This run uses the IHP SG13G2 PDK with a modified .lib file. The gates' delay, capacitance and power values were changed, so the results differ from those of the original IHP SG13G2. The other PDK files (.lef, .gds, wire RC) are unchanged.

File: src/rtl/sobel_stream_norm.sv
// rtl/sobel_stream_norm.sv - streaming 3x3 Sobel edge detector with frame-to-frame peak normalisation
module sobel_stream_norm #(
  parameter int DATA_W   = 8,
  parameter int IMG_W    = 247,
  parameter int IMG_H    = 242,
  parameter int MAG_MODE = 0
) (
  input  logic              clk,
  input  logic              rst_n,
  input  logic              in_valid,
  output logic              in_ready,
  input  logic [DATA_W-1:0] in_data,
  output logic              out_valid,
  input  logic              out_ready,
  output logic [DATA_W-1:0] out_data,
  output logic              out_sof,
  output logic              out_eol,
  output logic [DATA_W+2:0] frame_max
);
  localparam int MAG_W = DATA_W + 3;
  localparam int CW    = $clog2(IMG_W);
  localparam int RW    = $clog2(IMG_H + 2);
  localparam int PW    = $clog2(MAG_W);
  localparam int WW    = MAG_W + DATA_W;

  localparam logic [CW-1:0] COL_LAST  = CW'(IMG_W - 1);
  localparam logic [RW-1:0] ROW_LAST  = RW'(IMG_H - 1);
  localparam logic [RW-1:0] ROW_FL    = RW'(IMG_H);
  localparam logic [RW-1:0] ROW_FLEND = RW'(IMG_H + 1);
  localparam logic [PW-1:0] P_UNITY   = PW'(DATA_W - 1);

  typedef enum logic {RUN, FLUSH} state_t;
  state_t state_q, state_d;

  logic              active_q;
  logic [CW-1:0]     pos_col, c_col;
  logic [RW-1:0]     pos_row, c_row;
  logic              step, adv, frame_done, produce, c_border;
  logic [DATA_W-1:0] pix_in, lb1_rd, lb2_rd;
  logic [DATA_W-1:0] lb1 [IMG_W];
  logic [DATA_W-1:0] lb2 [IMG_W];
  logic [DATA_W-1:0] win [3][3];
  logic [MAG_W-1:0]  gx_pos, gx_neg, gy_pos, gy_neg, ax_c, ay_c;
  logic              w_valid, w_sof, w_eol, w_border;
  logic              s1_valid, s1_sof, s1_eol, s1_border;
  logic [MAG_W-1:0]  s1_ax, s1_ay, mag_c, mag_hi, mag_lo, run_max;
  logic [PW-1:0]     p_q, p_next;
  logic [WW-1:0]     scaled;
  logic [DATA_W-1:0] norm_c;

  // The whole pipeline moves as one unit whenever the output register can be vacated
  assign step   = !out_valid || out_ready;
  assign pix_in = (state_q == FLUSH) ? '0 : in_data;
  assign lb1_rd = lb1[pos_col];
  assign lb2_rd = lb2[pos_col];

  // Next state, handshake and advance strobe
  always_comb begin
    state_d    = state_q;
    in_ready   = 1'b0;
    adv        = 1'b0;
    frame_done = 1'b0;
    case (state_q)
      RUN: begin
        in_ready = active_q && step;
        adv      = in_ready && in_valid;
        if (adv && pos_row == ROW_LAST && pos_col == COL_LAST) state_d = FLUSH;
      end
      FLUSH: begin
        adv = step;
        if (step && pos_row == ROW_FLEND && pos_col == '0) begin
          state_d    = RUN;
          frame_done = 1'b1;
        end
      end
      default: state_d = RUN;
    endcase
  end

  // Centre coordinate of the window after this advance: one row and one column behind the input
  always_comb begin
    produce = (pos_row > RW'(1)) || (pos_row == RW'(1) && pos_col != '0);
    c_row   = pos_row - RW'(1);
    c_col   = pos_col - CW'(1);
    if (pos_col == '0) begin
      c_row = pos_row - RW'(2);
      c_col = COL_LAST;
    end
    c_border = (c_row == '0) || (c_row == ROW_LAST) || (c_col == '0) || (c_col == COL_LAST);
  end

  // Line buffers and the 3x3 window carry no reset; stale contents only reach border outputs
  always_ff @(posedge clk) begin
    if (adv) begin
      lb1[pos_col] <= pix_in;
      lb2[pos_col] <= lb1_rd;
      for (int r = 0; r < 3; r++) begin
        win[r][0] <= win[r][1];
        win[r][1] <= win[r][2];
      end
      win[0][2] <= lb2_rd;
      win[1][2] <= lb1_rd;
      win[2][2] <= pix_in;
    end
  end

  // Sobel kernels as unsigned positive/negative halves, then absolute differences
  always_comb begin
    gx_pos = MAG_W'(win[2][0]) + (MAG_W'(win[2][1]) << 1) + MAG_W'(win[2][2]);
    gx_neg = MAG_W'(win[0][0]) + (MAG_W'(win[0][1]) << 1) + MAG_W'(win[0][2]);
    gy_pos = MAG_W'(win[0][2]) + (MAG_W'(win[1][2]) << 1) + MAG_W'(win[2][2]);
    gy_neg = MAG_W'(win[0][0]) + (MAG_W'(win[1][0]) << 1) + MAG_W'(win[2][0]);
    ax_c   = (gx_pos >= gx_neg) ? gx_pos - gx_neg : gx_neg - gx_pos;
    ay_c   = (gy_pos >= gy_neg) ? gy_pos - gy_neg : gy_neg - gy_pos;
  end

  // Magnitude, then power-of-two scaling by the previous frame's peak with saturation
  always_comb begin
    mag_hi = (s1_ax >= s1_ay) ? s1_ax : s1_ay;
    mag_lo = (s1_ax >= s1_ay) ? s1_ay : s1_ax;
    if (MAG_MODE == 1) mag_c = mag_hi + (mag_lo >> 1);
    else               mag_c = s1_ax + s1_ay;
    if (p_q >= P_UNITY) scaled = WW'(mag_c) >> (p_q - P_UNITY);
    else                scaled = WW'(mag_c) << (P_UNITY - p_q);
    norm_c = (|scaled[WW-1:DATA_W]) ? '1 : scaled[DATA_W-1:0];
  end

  // MSB index of the running peak, used as next frame's exponent
  always_comb begin
    p_next = P_UNITY;
    for (int i = 0; i < MAG_W; i++) begin
      if (run_max[i]) p_next = PW'(i);
    end
  end

  // Window tag, gradient and output stages
  always_ff @(posedge clk or negedge rst_n) begin
    if (!rst_n) begin
      w_valid   <= 1'b0;
      w_sof     <= 1'b0;
      w_eol     <= 1'b0;
      w_border  <= 1'b0;
      s1_valid  <= 1'b0;
      s1_sof    <= 1'b0;
      s1_eol    <= 1'b0;
      s1_border <= 1'b0;
      s1_ax     <= '0;
      s1_ay     <= '0;
      out_valid <= 1'b0;
      out_sof   <= 1'b0;
      out_eol   <= 1'b0;
      out_data  <= '0;
    end else if (step) begin
      w_valid   <= adv && produce;
      w_sof     <= (c_row == '0) && (c_col == '0);
      w_eol     <= (c_col == COL_LAST);
      w_border  <= c_border;
      s1_valid  <= w_valid;
      s1_sof    <= w_sof;
      s1_eol    <= w_eol;
      s1_border <= w_border;
      s1_ax     <= ax_c;
      s1_ay     <= ay_c;
      out_valid <= s1_valid;
      out_sof   <= s1_valid && s1_sof;
      out_eol   <= s1_valid && s1_eol;
      out_data  <= s1_border ? '0 : norm_c;
    end
  end

  // State, raster position and per-frame peak tracking
  always_ff @(posedge clk or negedge rst_n) begin
    if (!rst_n) begin
      state_q   <= RUN;
      active_q  <= 1'b0;
      pos_col   <= '0;
      pos_row   <= '0;
      run_max   <= '0;
      frame_max <= '0;
      p_q       <= P_UNITY;
    end else begin
      active_q <= 1'b1;
      state_q  <= state_d;
      if (frame_done) begin
        pos_col <= '0;
        pos_row <= '0;
      end else if (adv) begin
        if (pos_col == COL_LAST) begin
          pos_col <= '0;
          pos_row <= (pos_row == ROW_FLEND) ? ROW_FL : pos_row + RW'(1);
        end else begin
          pos_col <= pos_col + CW'(1);
        end
      end
      if (frame_done) begin
        frame_max <= run_max;
        p_q       <= p_next;
        run_max   <= '0;
      end else if (step && s1_valid && !s1_border && mag_c > run_max) begin
        run_max <= mag_c;
      end
    end
  end
endmodule
File: config.mk
export PLATFORM = ihp-sg13g2
export DESIGN_NAME = sobel_stream_norm
export DESIGN_NICKNAME = d
export VERILOG_FILES = /design/src/rtl/sobel_stream_norm.sv
export SDC_FILE = /design/constraint.sdc
export NUM_CORES = 2
export LEC_CHECK = 0
export BUFFER_PORTS_ARGS = -buffer_cell sg13g2_buf_4
export CORE_MARGIN = 24
export CORE_UTILIZATION = 40
export CTS_CLUSTER_SIZE = 5
export DETAILED_ROUTE_END_ITERATION = 8
export GPL_ROUTABILITY_DRIVEN = 0
export LIB_FILES = /design/modified/sg13g2_stdcell_typ_1p20V_25C.lib
export PLACE_DENSITY = 0.69
export SYNTH_ARGS = -nofsm -noshare
export SYNTH_HDL_FRONTEND = slang
export SYNTH_SLANG_ARGS = --single-unit
File: constraint.sdc
create_clock -name clk -period 10.7 [get_ports clk]
set_input_delay 1.07 -clock clk [delete_from_list [all_inputs] [get_ports clk]]
set_output_delay 1.07 -clock clk [all_outputs]
set_load 0.02 [all_outputs]
File: ihp-sg13g2_excerpts/config.mk
# From ihp-sg13g2/config.mk (excerpt)
# A value set with ?= is a default, which the design's own settings replace.
export DONT_USE_CELLS += \
sg13g2_lgcp_1 \
sg13g2_sighold \
sg13g2_slgcp_1 \
sg13g2_dfrbp_2
export CORE_MARGIN ?= 17.5
export PLACE_DENSITY ?= 0.65
export MIN_ROUTING_LAYER    ?= Metal2
export MAX_ROUTING_LAYER    ?= Metal5
File: ihp-sg13g2_excerpts/tech.lef
# From ihp-sg13g2/lef/sg13g2_tech.lef (excerpt)
LAYER Metal2
  TYPE ROUTING ;
  DIRECTION VERTICAL ;
  PITCH 0.48 ;
  WIDTH 0.20 ;
END Metal2
LAYER Metal3
  TYPE ROUTING ;
  DIRECTION HORIZONTAL ;
  PITCH 0.42 ;
  WIDTH 0.20 ;
END Metal3
LAYER Metal4
  TYPE ROUTING ;
  DIRECTION VERTICAL ;
  PITCH 0.48 ;
  WIDTH 0.20 ;
END Metal4
LAYER Metal5
  TYPE ROUTING ;
  DIRECTION HORIZONTAL ;
  PITCH 0.42 ;
  WIDTH 0.20 ;
END Metal5
# From ihp-sg13g2/lef/sg13g2_stdcell.lef (excerpt)
SITE CoreSite
  CLASS CORE ;
  SIZE 0.48 BY 3.78 ;
END CoreSite
File: ihp-sg13g2_excerpts/setRC.tcl
# From ihp-sg13g2/setRC.tcl (excerpt)
# kohm/um and pF/um, for estimates until the routed wires are extracted.
set_layer_rc -layer Metal2 -resistance 2.53519E-03 -capacitance 1.69121E-04
set_layer_rc -layer Metal3 -resistance 1.54329E-03 -capacitance 1.82832E-04
set_layer_rc -layer Metal4 -resistance 6.31424E-04 -capacitance 1.66454E-04
set_layer_rc -layer Metal5 -resistance 6.84051E-04 -capacitance 8.57431E-05
set_wire_rc -signal -resistance 2.07259E-03 -capacitance 1.73072E-04
set_wire_rc -clock -resistance 2.48603E-03 -capacitance 1.44812E-04
File: ihp-sg13g2_excerpts/modified/cells.lib
/* Modified .lib (not the original IHP SG13G2 values) */
/* Excerpt of the modified library that the flow read. Cells: for some kinds of gate, the type with
   the most total area after synthesis. It also covers part of the worst setup path after synthesis.
   Delay tables are given for some arcs of that path, cut to the rows and columns near its slews and
   loads. Where several tables fit an arc's edges, the slowest sets its delay; tables that set no
   delay on this path are left out. Further tables are examples, with their first few index points
   only. Everything else is left out. */
/* /design/modified/sg13g2_stdcell_typ_1p20V_25C.lib (modified) */
library (sg13g2_stdcell_typ_1p20V_25C) {
  delay_model : table_lookup;
  capacitive_load_unit (1,pf);
  leakage_power_unit : "1pW";
  time_unit : "1ns";
  voltage_unit : "1V";
  nom_voltage : 1.2;
  power_lut_template (POWER_7x7ds1) {
    variable_1 : input_transition_time;
    variable_2 : total_output_net_capacitance;
  }
  lu_table_template (TIMING_DELAY_7x7ds1) {
    variable_1 : input_net_transition;
    variable_2 : total_output_net_capacitance;
  }
  power_lut_template (passive_POWER_7x1ds1) {
    variable_1 : input_transition_time;
  }
  cell (sg13g2_a21o_1) {
    area : 12.7008;
    pin (X) {
      direction : "output";
      function : "((A1*A2)+B1)";
      timing () {
        related_pin : "A1";
        timing_sense : positive_unate;
        timing_type : combinational;
        when : "!B1";
        cell_fall (TIMING_DELAY_7x7ds1) {
          index_1 ("0.0186, 0.0966, 0.174");
          index_2 ("0.001, 0.0234, 0.039");
          values ( \
            "0.14725, 0.249072, 0.306206", \
            "0.195062, 0.297968, 0.355384", \
            "0.227205, 0.33293, 0.390782" \
          );
        }
      }
    }
    pin (A1) {
      direction : "input";
      capacitance : 0.00271758;
      rise_capacitance : 0.00270998;
      fall_capacitance : 0.00272519;
    }
    pin (A2) {
      direction : "input";
      capacitance : 0.00280734;
      rise_capacitance : 0.00285139;
      fall_capacitance : 0.00276328;
    }
    pin (B1) {
      direction : "input";
      capacitance : 0.00263163;
      rise_capacitance : 0.00269596;
      fall_capacitance : 0.00256731;
    }
  }
  cell (sg13g2_a21oi_1) {
    area : 9.072;
    cell_leakage_power : 88.1473;
    pin (Y) {
      direction : "output";
      function : "!((A1*A2)+B1)";
    }
    pin (A1) {
      direction : "input";
      capacitance : 0.00301392;
      rise_capacitance : 0.00298592;
      fall_capacitance : 0.00304192;
    }
    pin (A2) {
      direction : "input";
      capacitance : 0.00304949;
      rise_capacitance : 0.00309582;
      fall_capacitance : 0.00300316;
    }
    pin (B1) {
      direction : "input";
      capacitance : 0.00287829;
      rise_capacitance : 0.0029488;
      fall_capacitance : 0.00280779;
    }
  }
  cell (sg13g2_and2_1) {
    area : 9.072;
    cell_leakage_power : 104.584;
    pin (X) {
      direction : "output";
      function : "(A*B)";
    }
    pin (A) {
      direction : "input";
      capacitance : 0.00236458;
      rise_capacitance : 0.00236626;
      fall_capacitance : 0.00236289;
    }
    pin (B) {
      direction : "input";
      capacitance : 0.00235859;
      rise_capacitance : 0.00240823;
      fall_capacitance : 0.00230895;
    }
  }
  cell (sg13g2_and3_1) {
    area : 12.7008;
    pin (X) {
      direction : "output";
      function : "(A*B*C)";
      timing () {
        related_pin : "C";
        timing_sense : positive_unate;
        timing_type : combinational;
        cell_fall (TIMING_DELAY_7x7ds1) {
          index_1 ("0.0186, 0.0966");
          index_2 ("0.001, 0.0234, 0.039");
          values ( \
            "0.069816, 0.129086, 0.164799", \
            "0.108674, 0.16867, 0.204521" \
          );
        }
      }
    }
    pin (A) {
      direction : "input";
      capacitance : 0.00235822;
      rise_capacitance : 0.0023516;
      fall_capacitance : 0.00236483;
    }
    pin (B) {
      direction : "input";
      capacitance : 0.0023384;
      rise_capacitance : 0.00237757;
      fall_capacitance : 0.00229923;
    }
    pin (C) {
      direction : "input";
      capacitance : 0.00234591;
      rise_capacitance : 0.00239625;
      fall_capacitance : 0.00229557;
    }
  }
  cell (sg13g2_buf_1) {
    area : 7.2576;
    cell_leakage_power : 72.8092;
    pin (X) {
      direction : "output";
      function : "A";
    }
    pin (A) {
      direction : "input";
      capacitance : 0.00196915;
      rise_capacitance : 0.00199468;
      fall_capacitance : 0.00194362;
    }
  }
  cell (sg13g2_buf_4) {
    area : 14.5152;
    pin (X) {
      direction : "output";
      function : "A";
      timing () {
        related_pin : "A";
        timing_sense : positive_unate;
        timing_type : combinational;
        cell_fall (TIMING_DELAY_7x7ds1) {
          index_1 ("0.0186, 0.0966");
          index_2 ("0.001, 0.0936");
          values ( \
            "0.057449, 0.116514", \
            "0.0918575, 0.151851" \
          );
        }
      }
    }
    pin (A) {
      direction : "input";
      capacitance : 0.00322087;
      rise_capacitance : 0.0033575;
      fall_capacitance : 0.00308425;
    }
  }
  cell (sg13g2_dfrbpq_1) {
    area : 48.9888;
    cell_leakage_power : 265.468;
    pin (Q) {
      direction : "output";
      function : "IQ";
      timing () {
        related_pin : "CLK";
        timing_sense : non_unate;
        timing_type : rising_edge;
        cell_rise (TIMING_DELAY_7x7ds1) {
          index_1 ("0.0186, 0.0966, 0.174");
          index_2 ("0.001, 0.0234");
          values ( \
            "0.24541, 0.347843", \
            "0.304396, 0.407732", \
            "0.344697, 0.447843" \
          );
        }
      }
    }
    pin (CLK) {
      direction : "input";
      capacitance : 0.00265889;
      rise_capacitance : 0.00285058;
      fall_capacitance : 0.00243526;
      internal_power () {
        rise_power (passive_POWER_7x1ds1) {
          index_1 ("0.0186, 0.0966");
          values ( \
            "0.0130352, 0.0125794" \
          );
        }
      }
    }
    pin (D) {
      direction : "input";
      capacitance : 0.00136284;
      rise_capacitance : 0.00135315;
      fall_capacitance : 0.00137253;
    }
    pin (RESET_B) {
      direction : "input";
      capacitance : 0.00488319;
      rise_capacitance : 0.00489273;
      fall_capacitance : 0.00487524;
    }
    ff (IQ,IQN) {
      clear : "RESET_B'";
      clocked_on : "CLK";
      next_state : "D";
    }
  }
  cell (sg13g2_inv_1) {
    area : 5.4432;
    cell_leakage_power : 41.5821;
    pin (Y) {
      direction : "output";
      function : "!(A)";
      timing () {
        related_pin : "A";
        timing_sense : negative_unate;
        timing_type : combinational;
        cell_rise (TIMING_DELAY_7x7ds1) {
          index_1 ("0.0186, 0.0966, 0.174");
          index_2 ("0.001, 0.0234, 0.039");
          values ( \
            "0.0269398, 0.111215, 0.167859", \
            "0.0521818, 0.166866, 0.225768", \
            "0.0647917, 0.210949, 0.27672" \
          );
        }
      }
    }
    pin (A) {
      direction : "input";
      capacitance : 0.00369901;
      rise_capacitance : 0.00376577;
      fall_capacitance : 0.00363227;
    }
  }
  cell (sg13g2_mux2_2) {
    area : 19.9584;
    pin (X) {
      direction : "output";
      function : "(!S*A0)+(S*A1)";
      timing () {
        related_pin : "S";
        timing_sense : negative_unate;
        timing_type : combinational;
        when : "(A0 * !A1)";
        cell_fall (TIMING_DELAY_7x7ds1) {
          index_1 ("0.0186, 0.0966, 0.174");
          index_2 ("0.001, 0.0468");
          values ( \
            "0.230342, 0.343518", \
            "0.278376, 0.391915", \
            "0.309059, 0.422317" \
          );
        }
      }
    }
    pin (A0) {
      direction : "input";
      capacitance : 0.00263348;
      rise_capacitance : 0.00267097;
      fall_capacitance : 0.00259597;
    }
    pin (A1) {
      direction : "input";
      capacitance : 0.00273151;
      rise_capacitance : 0.00276914;
      fall_capacitance : 0.00269388;
    }
    pin (S) {
      direction : "input";
      capacitance : 0.00479007;
      rise_capacitance : 0.00483417;
      fall_capacitance : 0.00474596;
    }
  }
  cell (sg13g2_mux4_1) {
    area : 38.1024;
    cell_leakage_power : 451.026;
    pin (X) {
      direction : "output";
      function : "(A0*(!S0*!S1))+(A1*(S0*!S1))+(A2*(!S0*S1))+(A3*(S0*S1))";
      internal_power () {
        related_pin : "S1";
        rise_power (POWER_7x7ds1) {
          index_1 ("0.0186, 0.0966, 0.174");
          index_2 ("0.001, 0.0234");
          values ( \
            "0.00602354, 0.00626589", \
            "0.00626119, 0.00655474", \
            "0.00648147, 0.0067035" \
          );
        }
      }
    }
    pin (A0) {
      direction : "input";
      capacitance : 0.00264328;
      rise_capacitance : 0.00268459;
      fall_capacitance : 0.00260197;
    }
    pin (A1) {
      direction : "input";
      capacitance : 0.00262175;
      rise_capacitance : 0.00266052;
      fall_capacitance : 0.00258299;
    }
    pin (A2) {
      direction : "input";
      capacitance : 0.002642;
      rise_capacitance : 0.00268166;
      fall_capacitance : 0.00260233;
    }
    pin (A3) {
      direction : "input";
      capacitance : 0.00270067;
      rise_capacitance : 0.00273922;
      fall_capacitance : 0.00266211;
    }
    pin (S0) {
      direction : "input";
      capacitance : 0.00783634;
      rise_capacitance : 0.00933913;
      fall_capacitance : 0.00633355;
    }
    pin (S1) {
      direction : "input";
      capacitance : 0.00476715;
      rise_capacitance : 0.00481964;
      fall_capacitance : 0.00471466;
    }
  }
  cell (sg13g2_nand2_1) {
    area : 7.2576;
    cell_leakage_power : 76.3709;
    pin (Y) {
      direction : "output";
      function : "!(A*B)";
    }
    pin (A) {
      direction : "input";
      capacitance : 0.00279935;
      rise_capacitance : 0.00283981;
      fall_capacitance : 0.00275889;
    }
    pin (B) {
      direction : "input";
      capacitance : 0.00288878;
      rise_capacitance : 0.00300315;
      fall_capacitance : 0.00277439;
    }
  }
  cell (sg13g2_nand3_1) {
    area : 9.072;
    pin (Y) {
      direction : "output";
      function : "!(A*B*C)";
      timing () {
        related_pin : "C";
        timing_sense : negative_unate;
        timing_type : combinational;
        cell_fall (TIMING_DELAY_7x7ds1) {
          index_1 ("0.174, 0.3294, 0.6408");
          index_2 ("0.001, 0.0234");
          values ( \
            "0.0978912, 0.245179", \
            "0.120784, 0.28952", \
            "0.150654, 0.362963" \
          );
        }
      }
    }
    pin (A) {
      direction : "input";
      capacitance : 0.00279338;
      rise_capacitance : 0.00282827;
      fall_capacitance : 0.00275849;
    }
    pin (B) {
      direction : "input";
      capacitance : 0.00291921;
      rise_capacitance : 0.00302146;
      fall_capacitance : 0.00281695;
    }
    pin (C) {
      direction : "input";
      capacitance : 0.00288979;
      rise_capacitance : 0.00300724;
      fall_capacitance : 0.00277235;
    }
  }
  cell (sg13g2_nor2_1) {
    area : 7.2576;
    cell_leakage_power : 75.4604;
    pin (Y) {
      direction : "output";
      function : "!(A+B)";
    }
    pin (A) {
      direction : "input";
      capacitance : 0.00364882;
      rise_capacitance : 0.00361462;
      fall_capacitance : 0.00368302;
    }
    pin (B) {
      direction : "input";
      capacitance : 0.00350287;
      rise_capacitance : 0.00359132;
      fall_capacitance : 0.00341441;
    }
  }
  cell (sg13g2_nor2_2) {
    area : 10.8864;
    pin (Y) {
      direction : "output";
      function : "!(A+B)";
      timing () {
        related_pin : "B";
        timing_sense : negative_unate;
        timing_type : combinational;
        cell_fall (TIMING_DELAY_7x7ds1) {
          index_1 ("0.0186, 0.0966");
          index_2 ("0.001, 0.0234, 0.039");
          values ( \
            "0.0276599, 0.0666546, 0.0910769", \
            "0.0540866, 0.12187, 0.153216" \
          );
        }
      }
    }
    pin (A) {
      direction : "input";
      capacitance : 0.00696398;
      rise_capacitance : 0.00690912;
      fall_capacitance : 0.00701885;
    }
    pin (B) {
      direction : "input";
      capacitance : 0.00672518;
      rise_capacitance : 0.00690134;
      fall_capacitance : 0.00654901;
    }
  }
  cell (sg13g2_o21ai_1) {
    area : 9.072;
    cell_leakage_power : 81.0496;
    pin (Y) {
      direction : "output";
      function : "!((A1+A2)*B1)";
      timing () {
        related_pin : "A1";
        timing_sense : negative_unate;
        timing_type : combinational;
        cell_rise (TIMING_DELAY_7x7ds1) {
          index_1 ("0.0186, 0.0966");
          index_2 ("0.001, 0.0234");
          values ( \
            "0.0655047, 0.219154", \
            "0.0934413, 0.250911" \
          );
        }
      }
      internal_power () {
        related_pin : "B1";
        rise_power (POWER_7x7ds1) {
          index_1 ("0.0186, 0.0966");
          index_2 ("0.001, 0.0234");
          values ( \
            "0.00182971, 0.00238457", \
            "0.00166401, 0.00212956" \
          );
        }
      }
    }
    pin (A1) {
      direction : "input";
      capacitance : 0.00377614;
      rise_capacitance : 0.00387988;
      fall_capacitance : 0.00367239;
    }
    pin (A2) {
      direction : "input";
      capacitance : 0.00374147;
      rise_capacitance : 0.00395084;
      fall_capacitance : 0.0035321;
    }
    pin (B1) {
      direction : "input";
      capacitance : 0.00359479;
      rise_capacitance : 0.00369557;
      fall_capacitance : 0.003494;
    }
  }
  cell (sg13g2_or2_1) {
    area : 9.072;
    cell_leakage_power : 60.8944;
    pin (X) {
      direction : "output";
      function : "(A+B)";
      timing () {
        related_pin : "A";
        timing_sense : positive_unate;
        timing_type : combinational;
        cell_rise (TIMING_DELAY_7x7ds1) {
          index_1 ("0.0186, 0.0966, 0.174");
          index_2 ("0.001, 0.0234, 0.039");
          values ( \
            "0.074404, 0.16149, 0.218822", \
            "0.12346, 0.211237, 0.268638", \
            "0.155096, 0.24402, 0.301368" \
          );
        }
      }
    }
    pin (A) {
      direction : "input";
      capacitance : 0.00266625;
      rise_capacitance : 0.00265604;
      fall_capacitance : 0.00267645;
    }
    pin (B) {
      direction : "input";
      capacitance : 0.00248089;
      rise_capacitance : 0.00253688;
      fall_capacitance : 0.00242489;
    }
  }
  cell (sg13g2_tiehi) {
    area : 7.2576;
    cell_leakage_power : 58.0661;
    pin (L_HI) {
      direction : "output";
      function : "1";
    }
  }
  cell (sg13g2_xnor2_1) {
    area : 14.5152;
    cell_leakage_power : 101.279;
    pin (Y) {
      direction : "output";
      function : "!(A^B)";
      timing () {
        related_pin : "A";
        timing_sense : positive_unate;
        timing_type : combinational;
        when : "B";
        cell_rise (TIMING_DELAY_7x7ds1) {
          index_1 ("0.0186, 0.0966");
          index_2 ("0.001, 0.0234");
          values ( \
            "0.107199, 0.207127", \
            "0.152748, 0.254123" \
          );
        }
      }
    }
    pin (A) {
      direction : "input";
      capacitance : 0.00466609;
      rise_capacitance : 0.00469363;
      fall_capacitance : 0.00463854;
    }
    pin (B) {
      direction : "input";
      capacitance : 0.0042233;
      rise_capacitance : 0.00424098;
      fall_capacitance : 0.00420562;
    }
  }
}
# results with the modified .lib
# ---- Cells and area after synthesis, for the excerpt's cell types
# cell count total_area_um2
set synth_cell_usage {}
lappend synth_cell_usage {dfrbpq_1 4104 201050.0}
lappend synth_cell_usage {mux4_1 1224 46637.3}
lappend synth_cell_usage {o21ai_1 4125 37422.0}
lappend synth_cell_usage {nand2_1 4393 31882.6}
lappend synth_cell_usage {buf_1 2094 15197.4}
lappend synth_cell_usage {xnor2_1 126 1828.9}
lappend synth_cell_usage {a21oi_1 154 1397.1}
lappend synth_cell_usage {nor2_1 174 1262.8}
lappend synth_cell_usage {a21o_1 42 533.4}
lappend synth_cell_usage {nand3_1 58 526.2}
lappend synth_cell_usage {and2_1 49 444.5}
lappend synth_cell_usage {or2_1 39 353.8}
lappend synth_cell_usage {inv_1 63 342.9}
lappend synth_cell_usage {buf_4 10 145.2}
lappend synth_cell_usage {and3_1 8 101.6}
lappend synth_cell_usage {nor2_2 4 43.5}
lappend synth_cell_usage {mux2_2 1 20.0}
lappend synth_cell_usage {tiehi 1 7.3}
lappend synth_cell_usage {{types not in the excerpt (22)} 553 6955.4}
lappend synth_cell_usage {{all cells} 17222 346152.0}

# ---- Slew, load and delay along the worst setup path after synthesis
# Ideal clock, no wire load.
dict set report synth_launch {
  path_type {reg-to-reg}
  launch_clk_at_ns 0.0000
}
# cell pins edges input_transition_ns load_cap_pF arc_delay_ns
set synth_path_arcs {}
lappend synth_path_arcs {dfrbpq_1 CLK->Q rise->rise 0.0000 0.0151 0.2956}
lappend synth_path_arcs {buf_16 A->X rise->rise 0.1118 0.0173 0.0936}
lappend synth_path_arcs {xnor2_1 A->Y rise->rise 0.0210 0.0042 0.1231}
lappend synth_path_arcs {xnor2_1 B->Y rise->rise 0.0966 0.0076 0.1770}
lappend synth_path_arcs {buf_8 A->X rise->rise 0.1502 0.0169 0.1078}
lappend synth_path_arcs {a21o_2 B1->X rise->rise 0.0261 0.0031 0.1004}
lappend synth_path_arcs {a22oi_1 B2->Y rise->fall 0.0416 0.0031 0.0820}
lappend synth_path_arcs {buf_4 A->X fall->fall 0.0804 0.0357 0.1071}
lappend synth_path_arcs {nor4_2 B->Y fall->rise 0.0398 0.0134 0.2633}
lappend synth_path_arcs {nor4_1 A->Y rise->fall 0.2468 0.0070 0.1755}
lappend synth_path_arcs {nor4_2 A->Y fall->rise 0.1189 0.0119 0.2902}
lappend synth_path_arcs {nand3_1 C->Y rise->fall 0.2359 0.0094 0.1651}
lappend synth_path_arcs {xor2_1 A->X fall->fall 0.1149 0.0151 0.2363}
lappend synth_path_arcs {a221oi_1 A2->Y fall->rise 0.1866 0.0023 0.2944}
lappend synth_path_arcs {buf_2 A->X rise->rise 0.1702 0.0177 0.1316}
lappend synth_path_arcs {nor2_2 B->Y rise->fall 0.0486 0.0099 0.0578}
lappend synth_path_arcs {a21o_1 A1->X fall->fall 0.0806 0.0031 0.1948}
lappend synth_path_arcs {buf_4 A->X fall->fall 0.0454 0.0133 0.0771}
lappend synth_path_arcs {nor2_2 A->Y fall->rise 0.0241 0.0076 0.0852}
lappend synth_path_arcs {buf_8 A->X rise->rise 0.0714 0.0339 0.0869}
lappend synth_path_arcs {mux2_2 S->X rise->fall 0.0299 0.0082 0.2550}
lappend synth_path_arcs {and3_1 C->X fall->fall 0.0645 0.0029 0.0978}
lappend synth_path_arcs {a221oi_1 B1->Y fall->rise 0.0240 0.0014 0.1607}
dict set report synth_capture {
  arrival_ns 3.6582
  t_required_ns 10.4505
  setup_slack_ns 6.7924
}

# results with the modified .lib
==> flow_summary.ini <==
[floorplanning]
fp.dieH_um = 978.3
io_pins = 35
coreArea_mm2 = 0.8615
rows = 245
n_tap_cell = 0
start_util = 0.4018
die_w_um = 978.3
die-area_mm2 = 0.9570

[logic_synthesis]
yosys.area_share.xor_xnor = 0.006793
synth.avg_cell_area_um2 = 20.10
syn_inst = 17222
synth_top_area_frac = 0.5808
yosysSeqAreaShare = 0.5808
synth_cell_type_count = 40
synth-compound-area-share = 0.1187
synth_largest_area_cell = dfrbpq_1
synth_comb_area_leader = multiplexers
ys_ff_latch = 4104
synthMuxAreaShare = 0.1396
yosys-top-cells-area = dfrbpq_1 (58%), mux4_1 (13%), o21ai_1 (11%), nand2_1 (9.2%), buf_1 (4.4%)
syn_area_mm2 = 0.3462
ys.flop_type = dfrbpq_1
yosysWarningCount = 2
synth-simple-area-share = 0.1072

[place]
io_buffers = 33
postPlaceCellArea_mm2 = 0.3766
dp.cells = 21429
dp_hpwl_um = 571400

[run]
cap_violations = 0

[route]
wl_per_cell_um = 33.80
post_drt_via_cell_ratio = 6.312
ant_nets = 0
num_vias = 142043
drt_iter0_markers = 9022
drt-total-wl_um = 760500
dr.pass1.iters = 5
drc = 0

[worst_hold_path]
hold_path_end = lb1[70][5]
hp-start = lb1[70][5]
worstHoldPathCells = 2
min_path_type = reg2reg

[power]
power_leakage_nw = 28540
powerDensity_mw_per_mm2 = 137.6
peakVddDrop_mv = 5.893

[cts]
cts-root-buf = buf_16
postCtsSetupBuffers = 0
clock-sinks = 4104
cts_tree = built
cts_buffers = 1018
clk_latency_ns = 0.52
path_clk_slew_ns = 0.02
cts_resized = 0
ctsHoldBuffers = 0
cts.path.max_buffers = 5
cts_max_level = 7

[sta]
fin_crit_sh = 0.6696
fin_skew_ns = 0.02671
finalCriticalPeriod_ns = 7.164
finalSetupTns_ns = 0
slew_viol_final = 0
max_freq_ghz = 0.1396
rsz0062_at_grt = false
setup_violations = 0
drv_fanout = 6
worstMarginPinSlew_ns = 2.192
slew_headroom = 0.1259
hold_violations = 0

[layout]
layout.cells.non_filler = 22503
fillers = 45898
mostFrequentLayoutCells = nand2_1 (4,393), o21ai_1 (4,125), dfrbpq_1 (4,104), tiehi (4,025), buf_1 (2,276)
layout_commonest_cell = nand2_1
design_area_mm2 = 0.4253
nNetsFinal = 22461
area_delta_synth_final_pct = 22.85
layout-drive-gt1-share = 0.05080

[critical_path]
r2r-end = lb2[100][5]
cp_data_required_time_ns = 11.01
rrSetupSlack_ns = 3.54
critical_path.max_fanout = 8
reg2reg_depth = 18
r2r-start = pos_col[0]
start_kind = register
criticalPathCategory = reg2reg
worstPathArrival_ns = 7.47
endpoint_kind = register

[global_route]
grt_pass1_wl_um = 1111000
grt_pass1_vias = 140935
grtUsagemetal2 = 0.2374
busiest_layer = Metal2
grt_start_max_net_pins = 17
antenna_found_initial = 21
metal3_usage = 0.1604
grt.overflow.total = 0
grtUsageTotal = 0.09930
gr-usage-metal4 = 0.006328

[status]
violations = max-fanout violations
status = finished, violations left
## where the power goes
part / switching (mW) / internal (mW) / total [mW]
logic: 5.59 / 4.41 / 10.0
registers: 0.262 / 25.6 / 25.8
clock network: 5.39 / 17.3 / 22.7
total: 11.2 / 47.3 / 58.5
## sequential cells by signal (all words and copies together) (netlist names), 4 cells and up
signal     count
lb1         1976
lb2         1976
win           72
frame_max     10
run_max       10
s1_ax         10
s1_ay          9
out_data       8
pos_col        8
pos_row        8
p_q            4
## area by class of cell
| cell class | instances | area, µm² | share of cell area |
|---|---|---|---|
| inverter | 63 | 342.9 | 0.0008064 |
| clock buffer | 1072 | 48600 | 0.1143 |
| timing repair buffer | 2324 | 17130 | 0.04029 |
| tie | 4026 | 29220 | 0.06871 |
| sequential | 4104 | 201100 | 0.4728 |
| antenna | 2 | 10.89 | 0.00002560 |
| multi-input combinational | 10912 | 128900 | 0.3031 |
## stage by stage
step | hold WS [ns] | util | power, mW | setup slack (ns)
after CTS | 0.4035 | 0.4936 | 58.45 | 3.558
after global placement | 0.3890 | 0.4372 | 35.78 | 3.674
after floorplan | 0.3781 | - | 33.56 | 6.792
after detailed placement | 0.3951 | 0.4372 | 35.90 | 3.607
final | 0.3992 | 0.4936 | 58.53 | 3.536
after global routing | 0.4083 | 0.4936 | 59.90 | 3.217
## how the worst max path moves through the flow
stage | start | end | cells after the start
floorplan | win[0][26] | s1_ay[8] | 22
global placement | pos_col[0] | lb2[38][1] | 16
detailed placement | pos_col[0] | lb2[36][1] | 16
CTS | pos_col[0] | lb2[35][1] | 16
global route | pos_col[0] | lb2[100][5] | 18
finish | pos_col[0] | lb2[100][5] | 18
## Yosys cell counts (all sizes together), types with 14 or more instances
| master | number |
|---|---|
| buf | 2141 |
| nor2 | 178 |
| nand3 | 58 |
| nor3 | 57 |
| a22oi | 124 |
| nand2b | 40 |
| xor2 | 36 |
| dfrbpq | 4104 |
| nand4 | 46 |
| and2 | 49 |
| a221oi | 23 |
| o21ai | 4125 |
| a21oi | 157 |
| mux2 | 92 |
| xnor2 | 126 |
| or2 | 41 |
| nand2 | 4393 |
| a21o | 43 |
| inv | 63 |
| nor2b | 41 |
| mux4 | 1224 |
| nor4 | 20 |
| and4 | 14 |
## worst max-delay path, cell delays in order, from the launching register on
cell and delay, ns:
dfrbpq_1 0.60, buf_1 0.35, buf_2 0.30, buf_1 0.28, buf_1 0.25, buf_1 0.31, buf_1 0.33, buf_1 0.35
mux4_1 0.48, mux4_1 0.44, a22oi_1 0.64, nand4_1 0.25, nor3_1 1.05, buf_1 0.38, buf_1 0.19, buf_1 0.21
buf_1 0.20, buf_1 0.20, o21ai_1 0.11
## logic make-up (layout without fill, tap and decap cells)
kind of cell / Yosys count / in the layout
simple gates: 4962 / 4962
compound gates: 4472 / 4472
flops: 4104 / 4104
buf+inv: 2204 / 3459
mux: 1316 / 1316
xor+xnor: 162 / 162
other cells: 2 / 4028
## per-layer routing
layer	up-vias	wire, µm
Metal2	67160	386400
Metal5	-	1098
Metal1	70820	-
Metal4	84	40040
Metal3	3979	333000
Note: power is estimated with default switching activity, not from simulation.
